<file path="src/rtl/seg7_pkg.sv">
`default_nettype none
// ============================================================================
// Module      : seg7_pkg
// Description : Shared definitions for the seven-segment display blocks:
//               segment-pattern constants {a,b,c,d,e,f,g} (a = MSB), the
//               scan-decoder state enum and the segment vector type.
// Revision    : 1.0 - initial release
// ============================================================================
package seg7_pkg;

    typedef logic [6:0] seg_t;

    typedef enum logic [1:0] {
        IDLE   = 2'd0,
        SETTLE = 2'd1,
        HOLD   = 2'd2
    } state_e;

    localparam seg_t c_SEG_0 = 7'b1111110;
    localparam seg_t c_SEG_1 = 7'b0110000;
    localparam seg_t c_SEG_2 = 7'b1101101;
    localparam seg_t c_SEG_3 = 7'b1111001;
    localparam seg_t c_SEG_4 = 7'b0110011;
    localparam seg_t c_SEG_5 = 7'b1011011;
    localparam seg_t c_SEG_6 = 7'b1011111;
    localparam seg_t c_SEG_7 = 7'b1110000;
    localparam seg_t c_SEG_8 = 7'b1111111;
    localparam seg_t c_SEG_9 = 7'b1111011;
    localparam seg_t c_SEG_A = 7'b1110111;
    localparam seg_t c_SEG_B = 7'b0011111;
    localparam seg_t c_SEG_C = 7'b1001110;
    localparam seg_t c_SEG_D = 7'b0111101;
    localparam seg_t c_SEG_E = 7'b1001111;
    localparam seg_t c_SEG_F = 7'b1000111;

endpackage
`default_nettype wire

</file>
<file path="src/rtl/seg7_pattern_decode.sv">
`default_nettype none
// ============================================================================
// Module      : seg7_pattern_decode
// Description : Combinational map from a 7-segment pattern to its hex value.
//               Unknown patterns (blank included) give value 0 with o_ok = 0.
// Revision    : 1.0 - initial release
// ============================================================================
module seg7_pattern_decode
    import seg7_pkg::*;
(
    input  seg_t       i_pattern,
    output logic [3:0] o_value,
    output logic       o_ok
);

    // Table lookup of the sixteen hex glyphs
    always_comb begin
        o_value = 4'h0;
        o_ok    = 1'b1;
        case (i_pattern)
            c_SEG_0: o_value = 4'h0;
            c_SEG_1: o_value = 4'h1;
            c_SEG_2: o_value = 4'h2;
            c_SEG_3: o_value = 4'h3;
            c_SEG_4: o_value = 4'h4;
            c_SEG_5: o_value = 4'h5;
            c_SEG_6: o_value = 4'h6;
            c_SEG_7: o_value = 4'h7;
            c_SEG_8: o_value = 4'h8;
            c_SEG_9: o_value = 4'h9;
            c_SEG_A: o_value = 4'hA;
            c_SEG_B: o_value = 4'hB;
            c_SEG_C: o_value = 4'hC;
            c_SEG_D: o_value = 4'hD;
            c_SEG_E: o_value = 4'hE;
            c_SEG_F: o_value = 4'hF;
            default: begin
                o_value = 4'h0;
                o_ok    = 1'b0;
            end
        endcase
    end

endmodule
`default_nettype wire

</file>
<file path="src/rtl/seg7_scan_decoder.sv">
`default_nettype none
// ============================================================================
// Module      : seg7_scan_decoder
// Description : Watches a scanned 7-segment bus (active-high segments,
//               active-low digit selects), captures each digit's pattern once
//               it has been stable for STABLE_CYCLES samples, flags unknown
//               glyphs and select collisions, and pulses frame_valid when
//               every digit has been refreshed.
//               Optional: define SEG7_SCAN_DP_EN to add the decimal point
//               (dp_in / dp_out) to the captured pair.
// Revision    : 1.0 - initial release
// ============================================================================
module seg7_scan_decoder
    import seg7_pkg::*;
#(
    parameter int NUM_DIGITS    = 4,
    parameter int STABLE_CYCLES = 4
) (
    input  logic                    clk,
    input  logic                    rst,
    input  logic [6:0]              seg_in,
    input  logic [NUM_DIGITS-1:0]   sel_in,
`ifdef SEG7_SCAN_DP_EN
    input  logic                    dp_in,
    output logic [NUM_DIGITS-1:0]   dp_out,
`endif
    output logic [4*NUM_DIGITS-1:0] digit_val,
    output logic [NUM_DIGITS-1:0]   digit_ok,
    output logic                    frame_valid,
    output logic                    sel_err
);

    localparam logic [1:0] c_IDLE   = IDLE;
    localparam logic [1:0] c_SETTLE = SETTLE;
    localparam logic [1:0] c_HOLD   = HOLD;
    localparam logic [7:0] c_STABLE = 8'(STABLE_CYCLES);

    seg_t                    r_seg_q, r_seg_p;
    logic [NUM_DIGITS-1:0]   r_sel_q, r_sel_p;
    logic [1:0]              r_state, w_state_nxt;
    logic [7:0]              r_cnt, w_cnt_nxt;
    logic [NUM_DIGITS-1:0]   r_done;
    logic [4*NUM_DIGITS-1:0] r_val;
    logic [NUM_DIGITS-1:0]   r_ok;
    logic                    r_sel_err;
    logic [7:0]              w_lows;
    logic                    w_onehot, w_multi, w_chg, w_cap, w_frame;
    logic [NUM_DIGITS-1:0]   w_cap_mask;
    logic [3:0]              w_dec_val;
    logic                    w_dec_ok;
`ifdef SEG7_SCAN_DP_EN
    logic                    r_dp_q, r_dp_p;
    logic [NUM_DIGITS-1:0]   r_dp;
`endif

    // Sample the bus and keep the previous sample for change detection;
    // the select resets to "nothing selected" so reset is not a collision
    always_ff @(posedge clk or posedge rst) begin
        if (rst) begin
            r_seg_q <= '0;
            r_seg_p <= '0;
            r_sel_q <= '1;
            r_sel_p <= '1;
`ifdef SEG7_SCAN_DP_EN
            r_dp_q  <= 1'b0;
            r_dp_p  <= 1'b0;
`endif
        end else begin
            r_seg_q <= seg_in;
            r_seg_p <= r_seg_q;
            r_sel_q <= sel_in;
            r_sel_p <= r_sel_q;
`ifdef SEG7_SCAN_DP_EN
            r_dp_q  <= dp_in;
            r_dp_p  <= r_dp_q;
`endif
        end
    end

    // Count asserted (low) selects in the sampled pair
    always_comb begin
        w_lows = '0;
        for (int i = 0; i < NUM_DIGITS; i++) begin
            w_lows = w_lows + {7'd0, ~r_sel_q[i]};
        end
    end

    assign w_onehot = (w_lows == 8'd1);
    assign w_multi  = (w_lows > 8'd1);
`ifdef SEG7_SCAN_DP_EN
    assign w_chg = (r_seg_q != r_seg_p) || (r_sel_q != r_sel_p) || (r_dp_q != r_dp_p);
`else
    assign w_chg = (r_seg_q != r_seg_p) || (r_sel_q != r_sel_p);
`endif

    seg7_pattern_decode u_decode (
        .i_pattern (r_seg_q),
        .o_value   (w_dec_val),
        .o_ok      (w_dec_ok)
    );

    // Stability FSM: next state, saturating count and capture decision
    always_comb begin
        w_state_nxt = r_state;
        w_cnt_nxt   = r_cnt;
        w_cap       = 1'b0;
        if (!w_onehot) begin
            w_state_nxt = c_IDLE;
            w_cnt_nxt   = 8'd0;
        end else begin
            case (r_state)
                c_SETTLE: w_cnt_nxt = w_chg ? 8'd1 :
                                      ((r_cnt >= c_STABLE) ? c_STABLE : r_cnt + 8'd1);
                c_HOLD:   w_cnt_nxt = w_chg ? 8'd1 : r_cnt;
                default:  w_cnt_nxt = 8'd1;
            endcase
            if ((r_state == c_HOLD) && !w_chg) begin
                w_state_nxt = c_HOLD;
            end else if (w_cnt_nxt >= c_STABLE) begin
                w_state_nxt = c_HOLD;
                w_cap       = 1'b1;
            end else begin
                w_state_nxt = c_SETTLE;
            end
        end
    end

    assign w_cap_mask = w_cap ? ~r_sel_q : '0;
    assign w_frame    = &r_done;

    // State, capture registers, frame bookkeeping and sticky select error
    always_ff @(posedge clk or posedge rst) begin
        if (rst) begin
            r_state   <= c_IDLE;
            r_cnt     <= 8'd0;
            r_done    <= '0;
            r_val     <= '0;
            r_ok      <= '0;
            r_sel_err <= 1'b0;
`ifdef SEG7_SCAN_DP_EN
            r_dp      <= '0;
`endif
        end else begin
            r_state <= w_state_nxt;
            r_cnt   <= w_cnt_nxt;
            if (w_multi) begin
                r_sel_err <= 1'b1;
            end
            // A capture landing on the clearing edge starts the next frame
            r_done <= (w_frame ? '0 : r_done) | w_cap_mask;
            for (int i = 0; i < NUM_DIGITS; i++) begin
                if (w_cap_mask[i]) begin
                    r_val[4*i +: 4] <= w_dec_val;
                    r_ok[i]         <= w_dec_ok;
`ifdef SEG7_SCAN_DP_EN
                    r_dp[i]         <= r_dp_q;
`endif
                end
            end
        end
    end

    assign digit_val   = r_val;
    assign digit_ok    = r_ok;
    assign frame_valid = w_frame;
    assign sel_err     = r_sel_err;
`ifdef SEG7_SCAN_DP_EN
    assign dp_out      = r_dp;
`endif

endmodule
`default_nettype wire

</file>
<file path="config.mk">
export PLATFORM = ihp-sg13g2
export DESIGN_NAME = seg7_scan_decoder
export DESIGN_NICKNAME = d
export VERILOG_FILES = /design/src/rtl/seg7_pkg.sv /design/src/rtl/seg7_pattern_decode.sv /design/src/rtl/seg7_scan_decoder.sv
export SDC_FILE = /design/constraint.sdc
export NUM_CORES = 1
export LEC_CHECK = 0
export BUFFER_PORTS_ARGS = -buffer_cell sg13g2_buf_2
export CAP_MARGIN = 25
export CORE_UTILIZATION = 60
export CTS_CLUSTER_SIZE = 7
export DETAILED_ROUTE_END_ITERATION = 10
export PLACE_DENSITY = 0.85
export SLEW_MARGIN = 20
export SYNTH_ARGS = -nofsm -noshare
export SYNTH_HDL_FRONTEND = slang
export SYNTH_SLANG_ARGS = --single-unit
</file>
<file path="constraint.sdc">
create_clock -name clk -period 3.4 [get_ports clk]
set_clock_uncertainty 0.05 [all_clocks]
set_input_delay 0 -clock clk [delete_from_list [all_inputs] [get_ports clk]]
set_output_delay 0 -clock clk [all_outputs]
set_load 0.005 [all_outputs]
</file>
-- Word-level counts from Yosys, hierarchy flattened
Cells that the tools add are included.
- bits in registers: 57
- input port bits: 13
- output and inout port bits: 22
- logic and storage cells: 71
- add/sub/neg operators: 4
- $lt $le $gt $ge: 3
- eq/ne operators: 21
- muxes and demuxes: 16
- bitwise gates (word level): 6
- reductions and logical operators: 5
- operator list (operator ; number):
    $eq 7x7->1 const B ; 12
    $pmux 4 s15 ; 1
    $mux 8 ; 5
    $eq 7x6->1 const B ; 3
    $ge 8x3->1 const B ; 2
    $pmux 8 s2 ; 1
    $reduce_or 16->1 ; 1
    $add 8x1->8 const B ; 1
    $mux 4 ; 2
    $eq 7x5->1 const B ; 1
    $ne 7x7->1 ; 1
    $mux 2 ; 3
    $add 3x1->4 ; 1
    $eq 4x1->1 const B ; 1
    $gt 4x1->1 const B ; 1
    $mux 1 ; 4
    $ne 4x4->1 ; 1
    $not 1->1 ; 4
    $not 4->4 ; 1
    $or 4x4->4 ; 1
    $reduce_and 4->1 ; 1
    $add 2x1->3 ; 1
    $add 1x1->2 ; 1
    $eq 2x1->1 const B ; 1
    other kinds (4) ; 4

-- Depth between registers and ports, before layout
Gate-level depths: netlist (run 1).
- depth in word-level cells: 12
- mapped depth: 7
- mapped depth without buffers: 5

-- Modules after synthesis
Synthesis (run 1) repeated with hierarchy kept, for this count alone.
- cell total of the unflattened synthesis: 227
- area total of the unflattened synthesis: 4753.7 µm²
- by module, submodules not included (module ; instances ; cells each ; area an instance (µm²) ; seq. area each (µm²)):
    seg7_scan_decoder ; 1 ; 158 ; 4004.4 ; 2792.4
    seg7_pattern_decode ; 1 ; 69 ; 749.3 ; 0.0

-- Worst setup path after synthesis (run 1)
Ideal clock, no wire load.
- kind: register -> register
- from: reg r_seg_q[0]
- to: reg r_ok[2] (netlist: digit_ok[2])
- setup time: 124 ps
- arrival time: 1231 ps
- slack: 1995 ps
- cell stages (with the launch flop): 8
- buffers on the path: 2
- cells stage by stage: dfrbpq_1 -> buf_16 -> xor2_1 -> nor4_1 -> nand3_1 -> buf_4 -> nor4_2 -> mux2_1
- cells in the longest elaborated chain, start to end: 10
- ends and longest elaborated chain (item ; line ; RTL):
    from (decl) ; seg7_scan_decoder.sv:38 ; seg_t r_seg_q, r_seg_p;
    from (signal assigned) ; seg7_scan_decoder.sv:69 ; r_seg_q <= seg_in;
    $ne 7x7->1 ; seg7_scan_decoder.sv:93 ; assign w_chg = (r_seg_q != r_seg_p) || (r_sel_q != r_sel_p);
    $logic_or 1x1->1 ; seg7_scan_decoder.sv:93 ;
    $mux 8, on equally long branches ; seg7_scan_decoder.sv:114, seg7_scan_decoder.sv:112 ;
    $pmux 8 s2 ; seg7_scan_decoder.sv:111 ; case (r_state)
    $mux 8 ; seg7_scan_decoder.sv:107 ; if (!w_onehot) begin
    $ge 8x3->1 ; seg7_scan_decoder.sv:119 ; end else if (w_cnt_nxt >= c_STABLE) begin
    $mux 1 ; seg7_scan_decoder.sv:119 ;
    $mux 1 ; seg7_scan_decoder.sv:117 ; if ((r_state == c_HOLD) && !w_chg) begin
    $mux 1 ; seg7_scan_decoder.sv:107 ;
    $mux 4 ; seg7_scan_decoder.sv:128 ; assign w_cap_mask = w_cap ? ~r_sel_q : '0;
    to (signal, indexed assignment) ; seg7_scan_decoder.sv:154 ; r_ok[i] <= w_dec_ok;
    to (decl) ; seg7_scan_decoder.sv:44 ; logic [NUM_DIGITS-1:0] r_ok;
Several ways; a longest one is shown, not always the timed one. The select of a mux whose other input is x is not followed.
A chain may end at the register's enable or synchronous reset.

-- Final worst setup path (run 1)
- from: reg r_seg_q[5]
- to: reg r_val[12] (netlist: digit_val[12])
- cells in the longest elaborated chain, start to end: 10
- ends and longest elaborated chain (item ; line ; RTL):
    $ne 7x7->1 ; seg7_scan_decoder.sv:93 ;
    $logic_or 1x1->1 ; seg7_scan_decoder.sv:93 ;
    $mux 8, on equally long branches ; seg7_scan_decoder.sv:114, seg7_scan_decoder.sv:112 ;
    $pmux 8 s2 ; seg7_scan_decoder.sv:111 ;
    $mux 8 ; seg7_scan_decoder.sv:107 ;
    $ge 8x3->1 ; seg7_scan_decoder.sv:119 ;
    $mux 1 ; seg7_scan_decoder.sv:119 ;
    $mux 1 ; seg7_scan_decoder.sv:117 ;
    $mux 1 ; seg7_scan_decoder.sv:107 ;
    $mux 4 ; seg7_scan_decoder.sv:128 ;
    to (signal, indexed assignment) ; seg7_scan_decoder.sv:153 ; r_val[4*i +: 4] <= w_dec_val;
    to (decl) ; seg7_scan_decoder.sv:43 ; logic [4*NUM_DIGITS-1:0] r_val;
Several ways; a longest one is shown, not always the timed one. The select of a mux whose other input is x is not followed.

==> results of run 1 <==
registers in the layout, summed over array words and instances, names as in the netlist:
register   cells
digit_ok       4
digit_val     16
r_cnt          8
r_done         4
r_seg_p        7
r_seg_q        7
r_sel_p        4
r_sel_q        4
r_state        2
sel_err        1
cell usage in the layout, fill, tap and decap left out, drive strengths merged, types with 8 or more instances in the layout:
| cell | synthesis | layout |
|---|---|---|
| buf | 9 | 69 |
| dfrbpq | 57 | 57 |
| inv | 15 | 22 |
| mux2 | 21 | 21 |
| dlygate4sd3 | 0 | 12 |
| nor4 | 12 | 12 |
| xor2 | 11 | 11 |
| nand2 | 10 | 10 |
| nor2 | 9 | 9 |
| and2 | 8 | 8 |
| nand2b | 8 | 8 |
worst reg2reg max path, stage by stage (launching register included):
cell and delay [ps]:
dfrbpq_1 240, xor2_1 130, nor4_1 170, nand3_1 180
buf_1 190, nor4_2 380, mux2_1 250
power groups by stage:
stage	Sequential [mW]	Combinational (mW)	Clock, mW
floorplan	0.926	0.0423	0
global placement	0.927	0.0526	0
detailed placement	0.928	0.0534	0
CTS	0.920	0.0619	0.557
global route	0.921	0.0687	0.589
finish	0.920	0.0629	0.548
layer usage:
metal / global-route usage, % / vias to the layer above
Metal5: 0 / -
Metal4: 0 / 2
Metal3: 10.6 / 60
Metal2: 20.7 / 839
Metal1: - / 971
timing repair:
| item | 4_1_cts | 5_1_grt |
|---|---|---|
| endpoints found under the hold margin | 14 | 0 |
| hold buffers | 12 | 0 |
| setup buffers | 0 | 0 |
final cells by class:
class | instances | area (sq um) | share of cell area [%]
sequential | 57 | 2790 | 49.9
multi-input combinational | 141 | 1660 | 29.6
clock buffer | 17 | 392 | 7.00
timing repair buffer | 64 | 635 | 11.3
clock inverter | 7 | 38.1 | 0.681
inverter | 15 | 81.6 | 1.46
metrics by stage:
| step | instances | area, sq um |
|---|---|---|
| 2_1_floorplan | 222 | 4660 |
| 3_3_place_gp | 265 | 4970 |
| 3_5_place_dp | 265 | 4970 |
| 4_1_cts | 301 | 5600 |
| 5_1_grt | 301 | 5600 |
| 6_report | 301 | 5600 |
how the worst min path moves through the flow:
stage | from | end | slack, ps | cells after the start
2_1_floorplan | seg_in[0] | r_seg_q[0]$_DFF_PP0_ | -20 | 0
4_1_cts | seg_in[3] | r_seg_q[3]$_DFF_PP0_ | 70 | 2
3_5_place_dp | seg_in[5] | r_seg_q[5]$_DFF_PP0_ | 40 | 1
5_1_grt | seg_in[2] | r_seg_q[2]$_DFF_PP0_ | 50 | 2
6_report | seg_in[5] | r_seg_q[5]$_DFF_PP0_ | 80 | 2
3_3_place_gp | seg_in[6] | r_seg_q[6]$_DFF_PP0_ | 40 | 1
kinds of logic after synthesis:
logic type	Yosys count	share of synthesized area (%)
XOR/XNOR	13	4.05
AO/OA/AOI/OAI	26	6.15
buffers and inverters	24	4.48
flip-flops	57	59.9
AND/OR/NAND/NOR	81	17.2
multiplexers	21	8.18
==> impl_metrics.yaml, run 1 <==
timing:
  fin_setup_tns_ps: 0
  fmax_mhz: 586
  min_period_over_period_pct: 50.2
  relSlewSlack_pct: 81.3
  fin_hold_ws_ps: 84.9
  drv_fanout: 1
  setup_viol: 0
  grt_setup_unrepaired: "no"
  period_needed_ps: 1710
  drv_slew: 0
  final.setup.worst_slack_ps: 1690
  tightest_slew_ps: 470
  finalHoldViolations: 0
routing:
  drt_pass1_iterations: 4
  routed_wl_um: 7680
  postRouteAntennaNets: 0
  route.detailed.drc: 0
  wl_metal3_um: 3000
  wl_per_cell_um: 25.5
  via_count: 1872
  topRoutingLayerUsed: "Metal5"
  viasPerCell: 6.22
  wl_metal4_um: 257
  drtIter0Drc: 134
  metal2_length_um: 4390
clocking:
  root_buffer: "buf_4"
  numCtsBuffers: 17
  clk_path_buf_depth: 2
  clock-sinks: 57
  worstSkewPairLatency_ps: 330
  ctsResizeCount: 0
  clk_pin_slew_ps: 30
  cts_tree: "built"
  h-tree-depth: 4
grt:
  overflow: 0
  grt_usage_pct: 7.50
  grt_pass1_wl_um: 12400
  antenna_found_initial: 0
  grt_max_degree: 17
  grt_pass1_vias: 1909
worst_setup_path:
  crit_buf_inv: 1
  critical_path.startpoint_type: "flop"
  reg2reg_depth: 6
  cp_num_cells: 6
  path_cells: "xor2_1, nor4_1, nand3_1, buf_1, nor4_2, mux2_1"
  cp-end-kind: "flop"
  critPathKind: "flop to flop"
  cp-startpoint: "r_seg_q[5]$_DFF_PP0_"
  timing.rr.start: "r_seg_q[5]$_DFF_PP0_"
  critical-path-slowest-cell: "nor4_2"
  r2r-end: "digit_val[12]$_DFFE_PP0P_"
  worstPathRequired_ps: 3550
  cp-endpoint: "digit_val[12]$_DFFE_PP0P_"
  cp_slowest_stage_delay_ps: 380
  crit_arrival_ps: 1860
  worstPathMaxFanout: 8
  regToRegSetupSlack_ps: 1690
  crit_family: "simple AND/OR/NAND/NOR gates"
power:
  p_total_mw: 1.53
  clkPwrFrac_pct: 35.8
  intPower_mw: 1.30
  p_sw_mw: 0.231
  p_comb_share_pct: 4.1
  ir_worst_vdd_v: 0.00284
  leakage_nw: 155
  swShare_pct: 15.1
  seqPwrFrac_pct: 60.1
  power.density_mw_per_mm2: 274
die:
  die_x_um: 123
  row_count: 22
  initial_core_util_pct: 63.8
  nWellTaps: 0
  core-area_sq_mm: 0.00730
  die_y_um: 123
  die_area_sq_mm: 0.0152
  num_io_pins: 35
yosys:
  seq_area_frac_synth_pct: 59.9
  syn_area_per_cell_sq_um: 21.0
  yosysTopAreaCell: "dfrbpq_1"
  synth_cell_types: 31
  yosysWarnings: 1
  ys.flop_type: "dfrbpq_1"
  synth.top_cells.by_count: "dfrbpq_1 (57), mux2_1 (21), inv_1 (15)"
  yosysMostFrequentCell: "dfrbpq_1"
  syn-cell-area_sq_mm: 0.00466
  ys_seq_elements: 57
  synth_nets: 235
  synth.area.top_cells: "dfrbpq_1 (60%), mux2_1 (8.2%), xor2_1 (3.4%)"
  yosys.area.top_type_share_pct: 59.9
  syn_inst: 222
final_layout:
  syn_to_final_growth_pct: 20.1
  final_util_pct: 76.6
  nFillCells: 266
  antenna_cells: 0
  drive_gt1_share_pct: 18.9
  nets: 309
flow_run:
  maxCapViolations: 0
placement:
  io_buffer_count: 34
  place.gp.congestion: 0.496
  dp_slack_ps: 1750
  dp_hpwl_um: 5430
status:
  violations: "fanout limit"
  status: "complete, but fails checks"
hold_path:
  hp-class: "input port to flop"
No activity file was read; power rests on OpenSTA's default activity.
==> run 2, diff against run 1 <==
--- a/config.mk
+++ b/config.mk
@@ -7,10 +7,10 @@
 export LEC_CHECK = 0
 export BUFFER_PORTS_ARGS = -buffer_cell sg13g2_buf_2
 export CAP_MARGIN = 25
-export CORE_UTILIZATION = 60
+export CORE_UTILIZATION = 57
 export CTS_CLUSTER_SIZE = 7
 export DETAILED_ROUTE_END_ITERATION = 10
-export PLACE_DENSITY = 0.85
+export PLACE_DENSITY = 0.81
 export SLEW_MARGIN = 20
 export SYNTH_ARGS = -nofsm -noshare
 export SYNTH_HDL_FRONTEND = slang
==> constraint.sdc (replaced) <==
create_clock -name clk -period 1.6 [get_ports clk]
set_clock_uncertainty 0.05 [all_clocks]
set_input_delay 0 -clock clk [delete_from_list [all_inputs] [get_ports clk]]
set_output_delay 0 -clock clk [all_outputs]
set_load 0.005 [all_outputs]
==> run 2 against run 1 <==
The flow still finishes with violations (fanout limit). Total power up 110%. Via count up 0.80%. Critical path depth unchanged. Cell count up 4.0%. Design area up 1.8%. Utilization down 3.6 points. Clock power up 110%. Largest cell class unchanged. Largest power group unchanged.
==> impl_metrics.yaml, run 2 (synthesized netlist as in run 1, its figures left out) <==
final_layout:
  drive_gt1_share_pct: 20.1
  nets: 321
  design_area_sq_mm: 0.00570
  multi_input_area_sq_mm: 0.00166
  antenna_cells: 0
  mostFrequentLayoutCells: "dfrbpq_1 (57), buf_2 (40), buf_1 (24)"
  final_common_cell: "dfrbpq_1"
  seqCellArea_sq_mm: 0.00279
  largest_reg_flops: 16
  syn_to_final_growth_pct: 22.2
  nFillCells: 318
placement:
  post_dp_cell_area_sq_mm: 0.00507
  place.gp.congestion: 0.493
  io_buffer_count: 34
  dp_hpwl_um: 5610
  dp_slack_ps: 134
routing:
  postRouteAntennaNets: 0
  drtIter0Drc: 136
  wl_per_cell_um: 24.6
  routed_wl_um: 7700
  wl_metal3_um: 3120
  via_count: 1887
  drt_pass1_iterations: 4
  wl_metal4_um: 70
  metal2_length_um: 4510
  route.detailed.drc: 0
  viasPerCell: 6.03
timing:
  drv_fanout: 1
  tightest_slew_ps: 307
  fmax_mhz: 677
  drv_slew: 0
  relSlewSlack_pct: 87.8
  finalHoldViolations: 0
  final.setup.worst_slack_ps: 123
  min_period_over_period_pct: 92.3
  grt_setup_unrepaired: "no"
  fin_setup_tns_ps: 0
  setup_viol: 0
  period_needed_ps: 1480
  fin_hold_ws_ps: 81.1
worst_setup_path:
  worstPathRequired_ps: 1750
  regToRegSetupSlack_ps: 120
  crit_arrival_ps: 1630
  r2r-end: "digit_ok[0]$_DFFE_PP0P_"
  worstPathMaxFanout: 7
  cp-end-kind: "flop"
  reg2reg_depth: 6
  critical_path.startpoint_type: "flop"
  timing.rr.start: "r_seg_q[5]$_DFF_PP0_"
  critPathKind: "flop to flop"
grt:
  antenna_found_initial: 0
  overflow: 0
  grt_usage_pct: 7.40
  grt_use_metal3_pct: 10.9
  grt_max_degree: 17
  busiest_layer: "Metal2"
  grtUsagemetal2_pct: 19.8
  use_metal4_pct: 0
  grt_pass1_vias: 1995
  grt_pass1_wl_um: 12600
hold_path:
  min_from: "seg_in[4]"
  hold_end: "r_seg_q[4]$_DFF_PP0_"
  hp-class: "input port to flop"
  min_path_cells: 2
clocking:
  root_buffer: "buf_4"
  numCtsBuffers: 17
  postCtsSetupBuffers: 0
  clk_pin_slew_ps: 30
  h-tree-depth: 4
  cts_tree: "built"
  clk_path_buf_depth: 2
  clock-sinks: 57
  worstSkewPairLatency_ps: 330
die:
  die_area_sq_mm: 0.0157
  core-area_sq_mm: 0.00780
  die_y_um: 125
  die_x_um: 125
  num_io_pins: 35
  row_count: 23
  initial_core_util_pct: 59.7
  nWellTaps: 0
power:
  swShare_pct: 15.2
  ir_worst_vdd_v: 0.00380
  leakage_nw: 178
  p_total_mw: 3.26
  seqPwrFrac_pct: 59.9
  p_sw_mw: 0.496
  p_comb_share_pct: 4.2
  clkPwrFrac_pct: 35.8
  intPower_mw: 2.77
  power.density_mw_per_mm2: 573
status:
  status: "complete, but fails checks"
  violations: "fanout limit"
flow_run:
  maxCapViolations: 0
-- run 2: timing repair --
action,CTS,global route
hold endpoints to repair,14,0
endpoints found under the setup margin,0,5
gates resized for setup,0,1
hold buffers,12,0
-- run 2: worst max-delay path by stage --
stage | from | end | slack (ps) | cells past startpoint
global route | r_seg_q[5]$_DFF_PP0_ | digit_ok[3]$_DFFE_PP0P_ | 1 | 6
global placement | r_sel_q[0]$_DFF_PP1_ | digit_val[12]$_DFFE_PP0P_ | 160 | 7
CTS | r_sel_q[0]$_DFF_PP1_ | digit_val[7]$_DFFE_PP0P_ | 120 | 7
finish | r_seg_q[5]$_DFF_PP0_ | digit_ok[0]$_DFFE_PP0P_ | 120 | 6
floorplan | r_seg_q[0]$_DFF_PP0_ | digit_ok[2]$_DFFE_PP0P_ | 200 | 7
detailed placement | r_sel_q[0]$_DFF_PP1_ | digit_val[7]$_DFFE_PP0P_ | 130 | 7
-- run 2: power by group through the flow --
stage               sequential [mW]  clock, mW  combinational, mW
floorplan                      1.97          0             0.0899
global placement               1.97          0              0.117
detailed placement             1.97          0              0.119
CTS                            1.95       1.19              0.138
global route                   1.96       1.26              0.152
finish                         1.95       1.17              0.138
-- run 2: per-layer routing --
metal | up-vias | share of wire, %
Metal5 | - | 0
Metal4 | 0 | 0.91
Metal3 | 21 | 40
Metal2 | 870 | 59
Metal1 | 996 | -
-- run 2: worst max-delay path, stage by stage (launching register included) --
cell and delay [ps]:
dfrbpq_1 250, buf_1 170, nand2b_1 150, nor3_1 90
a221oi_1 180, nand4_1 290, mux2_1 180
-- run 2: cell type report --
cell class / count / share of cell area, %
multi-input combinational: 141 / 29.1
clock buffer: 17 / 6.88
timing repair buffer: 76 / 12.9
inverter: 15 / 1.43
sequential: 57 / 49.0
clock inverter: 7 / 0.669
-- run 2: stage by stage --
step,std cells,utilization [%]
2_1_floorplan,222,-
3_3_place_gp,277,64.9
3_5_place_dp,277,64.9
4_1_cts,313,73.0
5_1_grt,313,73.0
6_report,313,73.0
==> run 3, diff against run 2 <==
--- a/config.mk
+++ b/config.mk
@@ -14,4 +14,5 @@
 export SLEW_MARGIN = 20
 export SYNTH_ARGS = -nofsm -noshare
 export SYNTH_HDL_FRONTEND = slang
+export SYNTH_HIERARCHICAL = 1
 export SYNTH_SLANG_ARGS = --single-unit
==> run 3 against run 2 <==
The run still ends with fanout limit unresolved. Routed wire length decreased by 4.0%. Flip-flop and latch count unchanged. Combinational power about the same. Sequential share of layout area increased by 0.55 points. Worst hold slack improved by 6.3 ps. Synthesized cell count increased by 2.3%. Fmax decreased by 0.15%. Global-route usage decreased by 0.55 points. Register-to-register slack about the same. Design area decreased by 1.1%. Cell count decreased by 0.32%. Critical path depth increased by 1. Critical path type unchanged. Highest routed layer unchanged.
==> impl_metrics.yaml, run 3 <==
status:
  status: "complete, but fails checks"
  violations: "fanout limit"
die:
  die_area_sq_mm: 0.0160
  row_count: 23
  initial_core_util_pct: 60.3
  die_y_um: 126
  nWellTaps: 0
  num_io_pins: 35
  core-area_sq_mm: 0.00789
  die_x_um: 126
clocking:
  worstSkewPairLatency_ps: 320
  root_buffer: "buf_4"
  clk_path_buf_depth: 2
  ctsResizeCount: 0
  cts_tree: "built"
  numCtsBuffers: 17
  clock-sinks: 57
  h-tree-depth: 4
  clk_pin_slew_ps: 30
final_layout:
  largest_reg_flops: 16
  final_util_pct: 71.4
  syn_to_final_growth_pct: 18.5
  final_common_cell: "dfrbpq_1"
  drive_gt1_share_pct: 18.6
  design_area_sq_mm: 0.00563
  mostFrequentLayoutCells: "dfrbpq_1 (57), buf_2 (36), buf_1 (25)"
  fin_cells: 312
  antenna_cells: 0
  nFillCells: 347
  nets: 320
timing:
  fin_hold_ws_ps: 87.4
  finalHoldViolations: 0
  fin_setup_tns_ps: 0
  fmax_mhz: 676
  setup_viol: 0
  drv_fanout: 1
  tightest_slew_ps: 267
  drv_slew: 0
  period_needed_ps: 1480
  grt_setup_unrepaired: "no"
  final.setup.worst_slack_ps: 121
  min_period_over_period_pct: 92.5
  relSlewSlack_pct: 89.3
routing:
  via_count: 1812
  routed_wl_um: 7390
  postRouteAntennaNets: 0
  drtIter0Drc: 102
  route.detailed.drc: 0
  viasPerCell: 5.81
  drt_pass1_iterations: 4
  wl_per_cell_um: 23.7
yosys:
  syn_area_per_cell_sq_um: 20.9
  ys_seq_elements: 57
  syn-cell-area_sq_mm: 0.00475
  synth.top_cells.by_count: "dfrbpq_1 (57), mux2_1 (21), o21ai_1 (18)"
  synth_cell_types: 28
  seq_area_frac_synth_pct: 58.7
  yosysMostFrequentCell: "dfrbpq_1"
  synth.area.top_cells: "dfrbpq_1 (59%), mux2_1 (8.0%), buf_8 (4.5%)"
  synth_nets: 240
  yosysTopAreaCell: "dfrbpq_1"
  ys.flop_type: "dfrbpq_1"
  yosysWarnings: 4
  yosys.area.top_type_share_pct: 58.7
  syn_inst: 227
grt:
  antenna_found_initial: 0
  grt_pass1_wl_um: 12000
  grt_usage_pct: 6.86
  grt_max_degree: 17
  grt_pass1_vias: 1888
  overflow: 0
power:
  p_sw_mw: 0.487
  power.density_mw_per_mm2: 577
  seqPwrFrac_pct: 60.1
  leakage_nw: 182
  p_total_mw: 3.25
  ir_worst_vdd_v: 0.00342
  intPower_mw: 2.76
  swShare_pct: 15.0
  clkPwrFrac_pct: 35.7
  p_comb_share_pct: 4.2
flow_run:
  maxCapViolations: 0
hold_path:
  hp-class: "input port to flop"
  min_path_cells: 2
worst_setup_path:
  regToRegSetupSlack_ps: 120
  worstPathRequired_ps: 1750
  crit_arrival_ps: 1630
  critPathKind: "flop to flop"
  cp-end-kind: "flop"
  reg2reg_depth: 7
  worstPathMaxFanout: 7
  critical_path.startpoint_type: "flop"
placement:
  place_inst: 273
  io_buffer_count: 34
  place.gp.congestion: 0.488
  post_dp_cell_area_sq_mm: 0.00498
  dp_hpwl_um: 5380
  dp_slack_ps: 123
-- run 3: final timing paths --
kind                                             end                  from
min in group asynchronous    digit_ok[2]$_DFFE_PP0P_                   rst
max                        digit_val[13]$_DFFE_PP0P_  r_sel_q[2]$_DFF_PP1_
max reg2reg                digit_val[13]$_DFFE_PP0P_  r_sel_q[2]$_DFF_PP1_
min reg2reg                     r_seg_p[0]$_DFF_PP0_  r_seg_q[0]$_DFF_PP0_
max in group asynchronous    digit_ok[0]$_DFFE_PP0P_                   rst
min                             r_seg_q[4]$_DFF_PP0_             seg_in[4]
-- run 3: cells by family after synthesis --
kind of cell              after synthesis  share of synthesized area [%]
DFF                                    57                           58.7
AOI/OAI and AO/OA                      33                           6.83
muxes                                  21                           8.02
and+or+nand+nor                        78                           15.8
xor gates and xnor gates               12                           3.66
buffers and inverters                  26                           6.98
-- run 3: final cells by class --
type,instances,area (sq um),area share (%)
Clock buffer,17,392,6.96
Clock inverter,7,38.1,0.677
Timing Repair Buffer,73,704,12.5
Inverter,14,76.2,1.35
Sequential cell,57,2790,49.6
Multi-Input combinational cell,144,1630,28.9
-- run 3: repair_timing --
action	4_1_cts	5_1_grt
hold buffers	12	0
setup buffers	0	3
endpoints found under the hold margin	14	0
setup endpoints to repair	0	10
-- run 3: power groups by stage --
| stage | combinational [mW] | clock [mW] | sequential, mW |
|---|---|---|---|
| 3_3_place_gp | 0.116 | 0 | 1.97 |
| 6_report | 0.136 | 1.16 | 1.95 |
| 3_5_place_dp | 0.118 | 0 | 1.97 |
| 2_1_floorplan | 0.0982 | 0 | 1.97 |
| 4_1_cts | 0.136 | 1.18 | 1.95 |
| 5_1_grt | 0.152 | 1.24 | 1.96 |
-- run 3: worst max-delay path, stage by stage (launching register included) --
cell,delay [ps]
dfrbpq_1,270
xnor2_1,140
nand4_1,170
nor3_2,150
buf_2,130
nand4_1,110
buf_1,190
mux2_1,170
-- run 3: metal layers --
metal,vias to the layer above,track usage [%],part of all wire [%],wire length (um)
Metal1,991,-,-,-
Metal2,802,17.9,56,4130
Metal3,19,10.4,43,3170
Metal4,0,0.120,1.3,94
Metal5,-,0,0,0
